`src/rtl/multicycle_control.sv`:
```
// Main control FSM for the multicycle datapath: steps each instruction through
// fetch/decode/execute/memory/writeback and drives every mux select and write enable.
module multicycle_control #(
  parameter logic [5:0] OP_RTYPE = 6'b000000,
  parameter logic [5:0] OP_LW    = 6'b100011,
  parameter logic [5:0] OP_SW    = 6'b101011,
  parameter logic [5:0] OP_BEQ   = 6'b000100,
  parameter logic [5:0] OP_J     = 6'b000010,
  parameter logic [5:0] OP_ADDI  = 6'b001000
) (
  input  logic       clk,
  input  logic       rst_n,
  input  logic [5:0] opcode,
  input  logic       mem_ready,
  output logic       pc_write,
  output logic       pc_write_cond,
  output logic       i_or_d,
  output logic       mem_read,
  output logic       mem_write,
  output logic       ir_write,
  output logic       mem_to_reg,
  output logic       reg_dst,
  output logic       reg_write,
  output logic       alu_src_a,
  output logic [1:0] alu_src_b,
  output logic [1:0] alu_op,
  output logic [1:0] pc_source,
  output logic [3:0] state,
  output logic       illegal_op
);

  typedef enum logic [3:0] {
    S_IDLE   = 4'd0,
    S_FETCH  = 4'd1,
    S_DECODE = 4'd2,
    S_MEMADR = 4'd3,
    S_MEMRD  = 4'd4,
    S_MEMWB  = 4'd5,
    S_MEMWR  = 4'd6,
    S_EXEC   = 4'd7,
    S_ALUWB  = 4'd8,
    S_BRANCH = 4'd9,
    S_ADDIEX = 4'd10,
    S_ADDIWB = 4'd11,
    S_JUMP   = 4'd12
  } state_t;

  state_t state_q;

  function automatic logic is_legal(input logic [5:0] op);
    return (op == OP_RTYPE) || (op == OP_LW) || (op == OP_SW) ||
           (op == OP_BEQ) || (op == OP_J) || (op == OP_ADDI);
  endfunction

  // Reset wins over every transition, so an interrupted instruction leaves no trace.
  always_ff @(posedge clk) begin
    if (!rst_n) begin
      state_q <= S_IDLE;
    end else begin
      case (state_q)
        S_IDLE:   state_q <= S_FETCH;
        S_FETCH:  state_q <= mem_ready ? S_DECODE : S_FETCH;
        S_DECODE: begin
          if ((opcode == OP_LW) || (opcode == OP_SW)) state_q <= S_MEMADR;
          else if (opcode == OP_RTYPE)                state_q <= S_EXEC;
          else if (opcode == OP_BEQ)                  state_q <= S_BRANCH;
          else if (opcode == OP_J)                    state_q <= S_JUMP;
          else if (opcode == OP_ADDI)                 state_q <= S_ADDIEX;
          else                                        state_q <= S_FETCH;
        end
        S_MEMADR: state_q <= (opcode == OP_LW) ? S_MEMRD : S_MEMWR;
        S_MEMRD:  state_q <= mem_ready ? S_MEMWB : S_MEMRD;
        S_MEMWB:  state_q <= S_FETCH;
        S_MEMWR:  state_q <= mem_ready ? S_FETCH : S_MEMWR;
        S_EXEC:   state_q <= S_ALUWB;
        S_ALUWB:  state_q <= S_FETCH;
        S_BRANCH: state_q <= S_FETCH;
        S_ADDIEX: state_q <= S_ADDIWB;
        S_ADDIWB: state_q <= S_FETCH;
        S_JUMP:   state_q <= S_FETCH;
        default:  state_q <= S_FETCH;
      endcase
    end
  end

  assign state = state_q;

  // Moore decode of the state register; only FETCH enables and illegal_op see inputs.
  always_comb begin
    pc_write      = 1'b0;
    pc_write_cond = 1'b0;
    i_or_d        = 1'b0;
    mem_read      = 1'b0;
    mem_write     = 1'b0;
    ir_write      = 1'b0;
    mem_to_reg    = 1'b0;
    reg_dst       = 1'b0;
    reg_write     = 1'b0;
    alu_src_a     = 1'b0;
    alu_src_b     = 2'b00;
    alu_op        = 2'b00;
    pc_source     = 2'b00;
    illegal_op    = 1'b0;
    case (state_q)
      S_FETCH: begin
        mem_read  = 1'b1;
        alu_src_b = 2'b01;
        pc_write  = mem_ready;
        ir_write  = mem_ready;
      end
      S_DECODE: begin
        alu_src_b  = 2'b11;
        illegal_op = ~is_legal(opcode);
      end
      S_MEMADR, S_ADDIEX: begin
        alu_src_a = 1'b1;
        alu_src_b = 2'b10;
      end
      S_MEMRD: begin
        i_or_d   = 1'b1;
        mem_read = 1'b1;
      end
      S_MEMWB: begin
        reg_write  = 1'b1;
        mem_to_reg = 1'b1;
      end
      S_MEMWR: begin
        i_or_d    = 1'b1;
        mem_write = 1'b1;
      end
      S_EXEC: begin
        alu_src_a = 1'b1;
        alu_op    = 2'b10;
      end
      S_ALUWB: begin
        reg_write = 1'b1;
        reg_dst   = 1'b1;
      end
      S_BRANCH: begin
        alu_src_a     = 1'b1;
        alu_op        = 2'b01;
        pc_source     = 2'b01;
        pc_write_cond = 1'b1;
      end
      S_ADDIWB: reg_write = 1'b1;
      S_JUMP: begin
        pc_source = 2'b10;
        pc_write  = 1'b1;
      end
      default: ;
    endcase
  end

endmodule

```
`config.mk`:
```
export PLATFORM = asap7
export DESIGN_NAME = multicycle_control
export DESIGN_NICKNAME = d
export VERILOG_FILES = /design/src/rtl/multicycle_control.sv
export SDC_FILE = /design/constraint.sdc
export NUM_CORES = 1
export LEC_CHECK = 0
export BUFFER_PORTS_ARGS = -buffer_cell BUFx2_ASAP7_75t_R
export CORE_MARGIN = 1.5
export CORE_UTILIZATION = 38
export CORNER = BC
export CTS_CLUSTER_DIAMETER = 20
export DETAILED_ROUTE_END_ITERATION = 8
export PLACE_DENSITY = 0.72
export SYNTH_ARGS = -nofsm -noshare
export SYNTH_HDL_FRONTEND = slang
export SYNTH_SLANG_ARGS = --single-unit
```
`constraint.sdc`:
```
# times in ps, capacitances in fF
create_clock -name clk -period 180 [get_ports clk]
set_input_delay 0 -clock clk [delete_from_list [all_inputs] [get_ports clk]]
set_output_delay 0 -clock clk [all_outputs]
set_load 1 [all_outputs]
```
== After elaboration in Yosys (flattened, before gate mapping) ==
Cells that the tools add are included.
Storage, ports and cells
  register bits after elaboration: 4
  latch bits: 0
  memory bits (writable): 0
  bits in read-only memories: 0
  input port bits: 9
  memories kept: 0
Cells by class
  $add $sub $neg: 0
  $mul: 0
  divide/modulo/power cells: 0
  magnitude comparators: 0
  equality and inequality tests: 17
  shift-type cells: 0
  muxes and demuxes: 24
  bitwise logic cells: 1
  reductions and logical operators: 12
Operator list (count)
  $pmux 4 s7: 1
  $eq 4x4->1 const B: 5
  $mux 4: 5
  $eq 4x3->1 const B: 4
  $eq 6x6->1 const B: 2
  $mux 1: 11
  $eq 4x2->1 const B: 2
  $pmux 2 s2: 2
  $eq 6x2->1 const B: 1
  $eq 6x3->1 const B: 1
  $eq 6x4->1 const B: 1
  $logic_not 6->1: 1
  $logic_or 1x1->1: 6
  $pmux 2 s3: 1
  $reduce_or 2->1: 3
  $eq 4x1->1 const B: 1
  $mux 2: 2
  $reduce_or 4->1: 1
  $mux 3: 1
  $reduce_or 3->1: 1
  $pmux 1 s2: 1
  $not 1->1: 1

== Logic depth before layout (Yosys ltp) ==
Gate-level depths: netlist (run 1).
  depth after elaboration: 8
  gate-level depth with buffers: 5
  gate-level depth less buffers: 4

== Least setup slack after synthesis (run 1) ==
OpenSTA, ideal clock, no wires.
  path type: reg-to-reg
  start point: reg state_q[0] (netlist: state[0])
  end point: reg state_q[0] (netlist: state[0])
  library setup time: 15.2 ps
  arrival time: 125.6 ps
  path slack: 39.2 ps
  stages on the path, launching flop included: 6
  path buffers: 2
  period minus slack after synthesis: 140.8 ps
  path through: DFFHQNx1 BUFx6f BUFx3 OA21x2 OA211x2 OA31x2
Between the ends
  cells in the longest elaborated chain, start to end: 2
Ends and longest elaborated chain
  start: declaration: RTL line 48  | state_t state_q;
  start signal: assignment: RTL line 62  | S_FETCH: state_q <= mem_ready ? S_DECODE : S_FETCH;
  start signal: assignment: RTL line 71  | S_MEMADR: state_q <= (opcode == OP_LW) ? S_MEMRD : S_MEMWR;
  start signal: assignment: RTL line 72  | S_MEMRD: state_q <= mem_ready ? S_MEMWB : S_MEMRD;
  $eq 4x4->1, or another cell as far along: RTL line 60  | case (state_q)
  $pmux 4 s7 *: RTL line 60
Every way passes the cells marked *; elsewhere a longest branch is shown, timed or not.
A chain may end at the register's enable or synchronous reset.

== Worst setup path after layout (run 1) ==
  start point: reg state_q[3] (netlist: state[3])
  end point: out pc_write
Between the ends
  cells in the longest elaborated chain, start to end: 2
Ends and longest elaborated chain
  $eq 4x4->1 / $eq 4x1->1 (equally long branches): RTL line 104  | case (state_q)
  $pmux 1 s2 *: RTL line 104
  end: declaration: RTL line 15  | output logic pc_write,
Marked as above.

==> results.txt, run 1 <==
status: finished clean
post-synthesis cell type count: 26
largest net degree at the start of global routing: 11
total grt overflow: 0
Fin Setup TNS: 0 ps
Multi-input gate area: 6.25 µm²
DRT Wirelength: 226 µm
standard cell core area: 21.8 µm²
Post-route DRC: 0
vias in the first global route: 818
fin nets: 124
actual slew at the worst max-slew pin: 40.8 ps
hold_sp: rst_n
HPWL Detailed: 186 µm
Logic pwr share: 42.2%
Post-DRT Antenna Nets: 0
final setup vio count: 0
worst setup slack after layout: 6.68 ps
Hold WS: 7.33 ps
clk buf depth: 2
Sinks on Clock Net: 4
Die W: 7.77 µm
Max VDD drop: 3.51 mV
1st-iter DRT viols: 35
Syn Area/Cell: 0.107 µm²
total CTS buffers: 3
first-pass GRT wire length: 368 µm
synthesized flop and latch total: 4
Final Max Slew Viols: 0
relative slew slack: 87.2%
Switching Share: 31.7%
Total Power Consumption: 126 µW
Worst Hold Class: in2reg
vias: 916
clock-pin transition on the worst setup and hold timing paths: 8 ps
synth top area cells: DFFHQNx1 14%, OA21x2 13%, AND3x1 8.1%
Setup Crit Path Kind: reg2out
WP data arrival: 173 ps
die area: 60.3 µm²
min Tclk post-route: 173 ps
Seq. cell area: 1.21 µm²
sequential power share: 29.2%
critical path peak fanout: 9
Ys Warns: 1
fill cell count: 123
num rows: 17
MaxCap Viol Count: 0
I/O Buffers: 29
area growth from synthesis to layout: 38.9%
max FFs per register: 4
worst r2r src: state[0]
crit share post-route: 96.3%
Placement Setup Slack: 15.9 ps
antenna cell count: 0
# IOs: 30
Data required, critical path: 180 ps
clock tree from TritonCTS: built
DRT Pass-1 Iters: 2
Mapped Cells: 81
internal power: 86.3 µW
clock skew: 0.838 ps
root buffer cell: BUFx2
CP startpoint: state[3]
hold violation count in the final report: 0
Startpoint Class: register
net switching power: 40.0 µW
layout cell share with drive strength beyond 1: 65.5%
Via density: 6.23
fmax: 5.77 GHz
Post-Synthesis Cell Area: 8.63 µm²
clock share of power: 28.6%
Routed wire per std cell: 1.54 µm
unrepaired setup endpoints after global routing: false
die height: 7.77 µm
H-tree levels: 1
Worst Setup End Kind: output port
Worst-Skew Late Latency: 25 ps
GRT Resource Usage Total: 4.63%
Initial Util: 39.6%
Mapped Nets: 90
area share of the largest cell type after synthesis: 13.5%
Final GP Congestion: 0.463
P per Cell Area: 10500 nW/µm²
post-synthesis sequential area ratio: 13.5%
Pleak: 0.00855 µW
cell taking the most area after synthesis: DFFHQNx1
[kinds of logic (layout without fill, tap and decap cells)]
kind of cell / count (synthesis) / in the layout / share of synthesized area (%)
buffers and inverters: 17 / 49 / 14.0
flip-flops: 4 / 4 / 13.5
AO/OA/AOI/OAI: 22 / 22 / 29.1
XOR/XNOR: 3 / 3 / 5.57
AND/OR/NAND/NOR: 35 / 35 / 37.8
[critical path, cell delays in order, from the launching register on]
cell      delay (ps)
DFFHQNx2          52
BUFx6f            21
INVx1              9
BUFx3             17
AND3x1            20
OR2x2             14
BUFx2             13
[layout by cell type (no fill, tap or decap), drive strengths merged, types with 2 or more instances in the layout]
cell type / Yosys / final
NAND2: 4 / 4
INV: 10 / 10
OR3: 4 / 4
OR4: 3 / 3
XOR2: 2 / 2
OR2: 2 / 2
NOR2: 3 / 3
DFFHQN: 4 / 4
BUF: 7 / 39
AND2: 5 / 5
AND4: 4 / 4
OA21: 11 / 11
AND3: 8 / 8
OA211: 6 / 6
[metal layers]
layer,global-route usage (%),vias to the layer above,routed length (µm)
M1,-,354,-
M2,9.69,460,77
M3,9.33,78,108
M4,1.32,24,21
M5,2.12,0,20
M6,0,0,0
M7,0,-,0
[per-stage QoR]
stage               area (µm²)  util (%)  cells
floorplan                 8.63         -     81
global placement          11.6      53.0    142
detailed placement        11.6      53.0    142
CTS                       12.0      54.8    147
global route              12.0      54.9    147
finish                    12.0      54.9    147
[synth_stat cells (all sizes together)]
cell	number
OA21	11
INV	10
AND3	8
BUF	7
OA211	6
AND2	5
AND4	4
DFFHQN	4
NAND2	4
OR3	4
NOR2	3
OR4	3
OR2	2
XOR2	2
AND5	1
AO21	1
AO32	1
AO33	1
NAND3	1
OA31	1
OAI21	1
XNOR2	1
[layout make-up]
| type | instances | share of cell area, % |
|---|---|---|
| multi-input combinational | 60 | 52.2 |
| inverter | 10 | 4.50 |
| timing repair buffer | 36 | 23.1 |
| tap | 34 | 8.27 |
| sequential | 4 | 10.1 |
| clock buffer | 3 | 1.82 |
[repair_timing]
item	4_1_cts	5_1_grt
resized for setup	1	2
hold buffers	1	0
endpoints found under the setup margin	2	1
setup buffers	1	0
hold endpoints to repair	1	0
[power by group through the flow]
stage,Sequential (µW),Combinational [µW],Clock (µW)
2_1_floorplan,36.5,38.2,0
5_1_grt,36.9,55.5,37.7
6_report,36.9,53.3,36.2
3_5_place_dp,38.9,49.9,0
3_3_place_gp,38.9,49.6,0
4_1_cts,36.8,53.4,36.4
[worst paths after layout]
check        depth (start not counted)  slack [ps]  endpoint
max reg2reg                          5          31  state[1]
min reg2reg                          2          74  state[2]
min                                  3           7  state[0]
max                                  6           7  pc_write
No activity file was read; power rests on OpenSTA's default activity.
==> run 2: changes to the inputs <==
--- a/config.mk
+++ b/config.mk
@@ -5,13 +5,14 @@
 export SDC_FILE = /design/constraint.sdc
 export NUM_CORES = 1
 export LEC_CHECK = 0
+export ABC_AREA = 1
 export BUFFER_PORTS_ARGS = -buffer_cell BUFx2_ASAP7_75t_R
 export CORE_MARGIN = 1.5
 export CORE_UTILIZATION = 38
 export CORNER = BC
 export CTS_CLUSTER_DIAMETER = 20
 export DETAILED_ROUTE_END_ITERATION = 8
-export PLACE_DENSITY = 0.72
+export PLACE_DENSITY = 0.7
 export SYNTH_ARGS = -nofsm -noshare
 export SYNTH_HDL_FRONTEND = slang
 export SYNTH_SLANG_ARGS = --single-unit
==> run 2 against run 1 <==
The run now ends with hold timing unresolved. Register-to-register slack worse by 3 ps. Sequential power is 2% lower. Clock power is 3% lower. Hold slack worse by 7.4 ps. Clock skew is 0.14 ps lower. Combinational power is 5.8% lower. First-iteration DRC count is 57% lower. Power is 3.6% lower. Critical path type unchanged.
==> results.txt, run 2 <==
status: finished with violations
failing checks: hold timing
fin util: 53.2% (-1.8 points)
cell taking the most area after synthesis: DFFHQNx1
max FFs per register: 4 (unchanged)
Mapped Nets: 101 (+12%)
I/O Buffers: 29 (unchanged)
Startpoint Class: register
hold violation count in the final report: 1 (+1)
Routed wire per std cell: 1.33 µm (-13%)
commonest non-fill, non-tap cell in the layout: BUFx2
num rows: 18 (+1)
WP data arrival: 175 ps (+2 ps)
critical path peak fanout: 6 (-3)
standard cell core area: 24.7 µm² (+13%)
HPWL Detailed: 192 µm (+3.3%)
internal power: 77.3 µW (-10%)
P per Cell Area: 9280 nW/µm² (-12%)
Ys Warns: 1 (unchanged)
Post-synth ARST share: 0% (unchanged)
Final Max Slew Viols: 0 (unchanged)
Switching Share: 36.5% (+4.8 points)
1st-iter DRT viols: 15 (-57%)
Post-Synthesis Cell Area: 9.89 µm² (+15%)
H-tree levels: 1 (unchanged)
Post-Place Cells: 154 (+8.5%)
hold depth: 4 (+1)
synth top area cells: DFFHQNx1 12%, NAND2x1 12%, NOR2x1 8.8%
synthesized flop and latch total: 4 (unchanged)
DRT Pass-1 Iters: 2 (unchanged)
largest net degree at the start of global routing: 7 (-4)
clock-pin transition on the worst setup and hold timing paths: 7 ps (about the same)
Logic pwr share: 41.3% (-0.9 points)
die area: 65.6 µm² (+8.8%)
DRT Wirelength: 212 µm (-6.2%)
Die W: 8.10 µm (+4.3%)
Fin Setup TNS: 0 ps (unchanged)
Worst Setup End Kind: output port
relative slew slack: 88.0% (+0.71 points)
die height: 8.10 µm (+4.3%)
area share of the largest cell type after synthesis: 11.8% (-1.7 points)
unrepaired setup endpoints after global routing: true
most frequent cells after synthesis: 14 x INVx1, 13 x NAND2x1, 10 x NOR2x1
first-pass GRT wire length: 357 µm (-3.0%)
Final GP Congestion: 0.481 (+3.8%)
actual slew at the worst max-slew pin: 38.5 ps (-2.27 ps)
sequential power share: 29.8% (+0.6 points)
Post-DRT Antenna Nets: 0 (unchanged)
Worst Hold Class: in2reg
Post-route DRC: 0 (unchanged)
Via density: 5.11 (-18%)
# IOs: 30 (unchanged)
Final Non-Filler Cells: 159 (+8.2%)
layout cell share with drive strength beyond 1: 47.2% (-18 points)
vias: 812 (-11%)
most common cell in the netlist: INVx1
root buffer cell: BUFx2
Most used DFF post-synth: DFFHQNx1
clock share of power: 28.9% (+0.3 points)
WL M3: 96 µm (-11%)
fin nets: 134 (+8.1%)
GRT Resource Usage Total: 4.07% (-0.56 points)
wl on M2: 76 µm (-1.3%)
post-synthesis sequential area ratio: 11.8% (-1.7 points)
Setup Crit Path Kind: reg2out
Pleak: 0.00844 µW (-1.2%)
Initial Util: 40.1% (+0.50 points)
area growth from synthesis to layout: 32.7%
vias in the first global route: 809 (-1.1%)
fmax: 5.71 GHz (-1.1%)
Mapped Cells: 92 (+14%)
most frequent cells in the layout: 33 x BUFx2, 14 x INVx1, 13 x NAND2x1
Hold WS: -0.0388 ps (-7.37 ps)
crit share post-route: 97.3% (+1.1 points)
total grt overflow: 0 (unchanged)
Placement Setup Slack: 19.3 ps (+3.42 ps)
Worst-Skew Late Latency: 25 ps (about the same)
clock tree from TritonCTS: built
MaxCap Viol Count: 0 (unchanged)
total CTS buffers: 3 (unchanged)
post-synthesis cell type count: 24 (-7.7%)
worst setup slack after layout: 4.78 ps (-1.90 ps)
Syn Area/Cell: 0.107 µm² (+0.84%)
Max VDD drop: 3.91 mV (+12%)
min Tclk post-route: 175 ps (+1.90 ps)
final setup vio count: 0 (unchanged)
M4 WL: 27 µm (+29%)
clock skew: 0.700 ps (-0.138 ps)
Sinks on Clock Net: 4 (unchanged)
Data required, critical path: 180 ps (about the same)
net switching power: 44.5 µW (+11%)
clk buf depth: 2 (unchanged)
antenna cell count: 0 (unchanged)
Reg2Reg Depth: 6 (+1)
-- run 2: repair_timing --
item | in CTS | in global routing
gates resized for setup | 3 | 1
hold endpoints to repair | 4 | 0
hold buffers | 1 | 0
setup buffers | 0 | 1
setup endpoints to repair | 2 | 2
-- run 2: cell families (layout without fill, tap and decap cells) --
group           Yosys count  count (layout)  synth area share, %
compound gates           16              16                 18.9
buf+inv                  22              53                 15.6
flops                     4               4                 11.8
simple gates             50              50                 53.7
-- run 2: path summary, 6_finish.rpt --
kind / from / end / slack [ps]
max: state[3] / illegal_op / 5
min: rst_n / state[0] / -0.04
max reg2reg: state[3] / state[0] / 28
min reg2reg: state[1] / state[2] / 73
-- run 2: critical path, cell delays in order, from the launching register on --
cell	delay, ps
DFFHQNx2	55
NAND2x1	23
NOR2x2	19
NAND3x1	23
NOR3x1	11
BUFx2	16
-- run 2: through the flow --
stage / total power (µW) / instance area [µm²]
floorplan: 74.9 / 9.89
global placement: 85.5 / 12.6
detailed placement: 85.8 / 12.6
CTS: 122 / 12.9
global route: 126 / 13.1
finish: 122 / 13.1
-- run 2: final cells by class --
class                           count  area (µm²)
Fill cell                         159        11.5
Multi-Input combinational cell     66        7.23
Inverter                           18       0.991
Timing Repair Buffer               32        2.42
Tap cell                           36        1.05
Sequential cell                     4        1.21
Clock buffer                        3       0.219
-- run 2: metal layers --
layer | vias up | part of all wire (%) | global-route usage [%]
M7 | - | 0 | 0
M6 | 0 | 0 | 0
M5 | 0 | 5.7 | 2.25
M4 | 12 | 13 | 1.85
M3 | 47 | 45 | 7.92
M2 | 404 | 36 | 7.95
M1 | 349 | - | -
-- run 2: power by group through the flow --
stage	logic, µW	clock network, µW	registers, µW
global route	52.6	37.5	36.3
floorplan	38.0	0	36.9
finish	50.2	35.2	36.3
detailed placement	48.8	0	37.1
CTS	49.3	35.8	36.5
global placement	48.5	0	37.1
==> run 3: changes to the inputs <==
==> constraint.sdc (replaced) <==
# times in ps, capacitances in fF
create_clock -name clk -period 180 [get_ports clk]
set_input_delay 0 -clock clk [delete_from_list [all_inputs] [get_ports clk]]
set_output_delay 0 -clock clk [all_outputs]
set_load 2 [all_outputs]
==> run 3 against run 2 <==
The flow now finishes without violations. Hold slack improved by 1.9 ps. Clock power fell by 1%. Maximum frequency rose by 0.97%. Global-route usage fell by 0.17 points. Register-to-register slack got worse by 2 ps. Setup slack improved by 1.7 ps. Sequential power barely moved. Sequential share of layout area fell by 0.27 points. Critical path type unchanged. Largest cell class unchanged. Largest power group unchanged.
==> results.txt, run 3 (synthesis gave the netlist of run 2 again) <==
fin nets: 138 (+3.0%)
clock skew: 0.745 ps (+0.0455 ps)
unrepaired setup endpoints after global routing: false
commonest non-fill, non-tap cell in the layout: BUFx2
WP data arrival: 174 ps (-2 ps)
Multi-input gate area: 7.29 µm² (+0.81%)
vias in the first global route: 793 (-2.0%)
crit-path cells: AND2x2 -> NAND2x1 -> INVx1 -> OR3x1 -> BUFx2
largest net degree at the start of global routing: 7 (unchanged)
hold depth: 3 (-1)
Reg2Reg Depth: 6 (unchanged)
Seq. cell area: 1.21 µm² (unchanged)
1st-iter DRT viols: 16 (+1)
Total Power Consumption: 124 µW (+1.8%)
sequential power share: 29.3% (-0.5 points)
antenna cell count: 0 (unchanged)
clock tree from TritonCTS: built
Worst Hold Path EP: state[2]
H-tree levels: 1 (unchanged)
num rows: 18 (unchanged)
total CTS buffers: 3 (unchanged)
Final Non-Filler Cells: 163 (+2.5%)
MaxCap Viol Count: 0 (unchanged)
Logic pwr share: 42.8% (+1.5 points)
Setup Crit Path Kind: reg2out
slowest stage cell, crit path: DFFHQNx2
Fin Setup TNS: 0 ps (unchanged)
min Tclk post-route: 174 ps (-1.69 ps)
flop2flop setup slack: 26 ps (-2 ps)
Worst R2R End: state[0]
status: finished clean
I/O Buffers: 29 (unchanged)
Worst Hold Class: in2reg
actual slew at the worst max-slew pin: 41.1 ps (+2.57 ps)
vias: 807 (-0.62%)
worst r2r src: state[2]
Startpoint Class: register
max FFs per register: 4 (unchanged)
Via density: 4.95 (-3.1%)
Post-DRT Antenna Nets: 0 (unchanged)
GRT Resource Usage Total: 3.90% (-0.17 points)
final setup vio count: 0 (unchanged)
crit-path leading delay family: simple AND/OR/NAND/NOR gates
total grt overflow: 0 (unchanged)
net switching power: 45.6 µW (+2.5%)
internal power: 78.3 µW (+1.4%)
hold_sp: mem_ready
Routed wire per std cell: 1.26 µm (-5.7%)
standard cell core area: 24.7 µm² (unchanged)
most frequent cells in the layout: 34 x BUFx2, 14 x INVx1, 12 x NAND2x1
DRT Wirelength: 205 µm (-3.3%)
Pleak: 0.00898 µW (+6.3%)
Worst-Skew Late Latency: 25 ps (about the same)
worst setup slack after layout: 6.47 ps (+1.69 ps)
Placement Setup Slack: 20.2 ps (+0.897 ps)
Die W: 8.10 µm (unchanged)
Switching Share: 36.8% (+0.26 points)
clk buf depth: 2 (unchanged)
fmax: 5.76 GHz (+0.97%)
P per Cell Area: 9170 nW/µm² (-1.2%)
crit path buf inv count: 2 (+1)
Final GP Congestion: 0.466 (-3.2%)
# IOs: 30 (unchanged)
relative slew slack: 87.2% (-0.80 points)
Max VDD drop: 4.43 mV (+13%)
die area: 65.6 µm² (unchanged)
HPWL Detailed: 184 µm (-3.8%)
Initial Util: 40.1% (unchanged)
hold violation count in the final report: 0 (-1)
root buffer cell: BUFx2
Worst Setup End Kind: output port
Sinks on Clock Net: 4 (unchanged)
DRT Pass-1 Iters: 2 (unchanged)
Post-route DRC: 0 (unchanged)
area growth from synthesis to layout: 36.7%
CP max stage delay: 55 ps (about the same)
layout cell share with drive strength beyond 1: 49.6% (+2.5 points)
Post-Place Cells: 154 (unchanged)
first-pass GRT wire length: 343 µm (-3.9%)
Final Max Slew Viols: 0 (unchanged)
crit share post-route: 96.4% (-0.94 points)
fill cell count: 149 (-6.3%)
Data required, critical path: 180 ps (about the same)
clock share of power: 28.0% (-0.9 points)
die height: 8.10 µm (unchanged)
clock-pin transition on the worst setup and hold timing paths: 7 ps (about the same)
critical path peak fanout: 5 (-1)
[run 3: changes by cell type in the layout (fill, tap and decap cells not counted)]
cell,before,now
BUFx2,33,34
BUFx3,1,4
NAND2x1,13,12
NAND2x2,2,3
[run 3: cell type report]
class / instances / area share, %
inverters: 18 / 7.34
repair buffers: 36 / 20.4
flip-flops and latches: 4 / 8.95
clock buffers: 3 / 1.62
multi-input cells: 66 / 53.9
well taps: 36 / 7.77
[run 3: metal layers]
layer  wire length [µm]  up-vias  global-route usage, %
M1                    -      357                      -
M2                   79      399                   8.50
M3                   92       40                   7.32
M4                   20       11                   1.05
M5                   12        0                   2.25
M6                    0        0                      0
M7                    0        -                      0
[run 3: worst max-delay path by stage]
stage | end | slack (ps) | from | cells after the start
finish | alu_src_a | 6 | state[2] | 5
global route | illegal_op | 1 | state[0] | 6
CTS | alu_src_a | 0.8 | state[2] | 6
detailed placement | state[2] | 20 | state[2] | 6
global placement | state[1] | 20 | state[2] | 6
floorplan | state[1] | 28 | state[2] | 6
[run 3: stage by stage]
step / hold slack (ps) / cell area [µm²] / utilization, %
floorplan: -0.286 / 9.89 / -
global placement: 14.6 / 12.6 / 51.0
detailed placement: 14.8 / 12.6 / 51.0
CTS: 1.42 / 13.0 / 52.7
global route: 2.34 / 13.5 / 54.8
finish: 1.88 / 13.5 / 54.8
[run 3: power by group through the flow]
stage	registers, µW	logic, µW	clock network (µW)
2_1_floorplan	36.9	39.8	0
5_1_grt	36.3	55.7	37.2
3_3_place_gp	37.0	49.9	0
3_5_place_dp	37.0	50.3	0
4_1_cts	36.5	51.3	35.4
6_report	36.3	53.0	34.7
[run 3: worst register-to-register path: stages (launching register included)]
cell and delay [ps]:
DFFHQNx2 55, AND2x2 30, NAND2x1 15, NAND2x1 13, OAI21x1 12, NOR2x1 9
AOI21x1 9
[run 3: repair_timing]
item,4_1_cts,5_1_grt
setup buffers,0,4
hold buffers,2,0
pin swaps,0,1
endpoints found under the setup margin,2,2
gates resized for setup,3,2
gates cloned,0,0
hold endpoints to repair,4,0
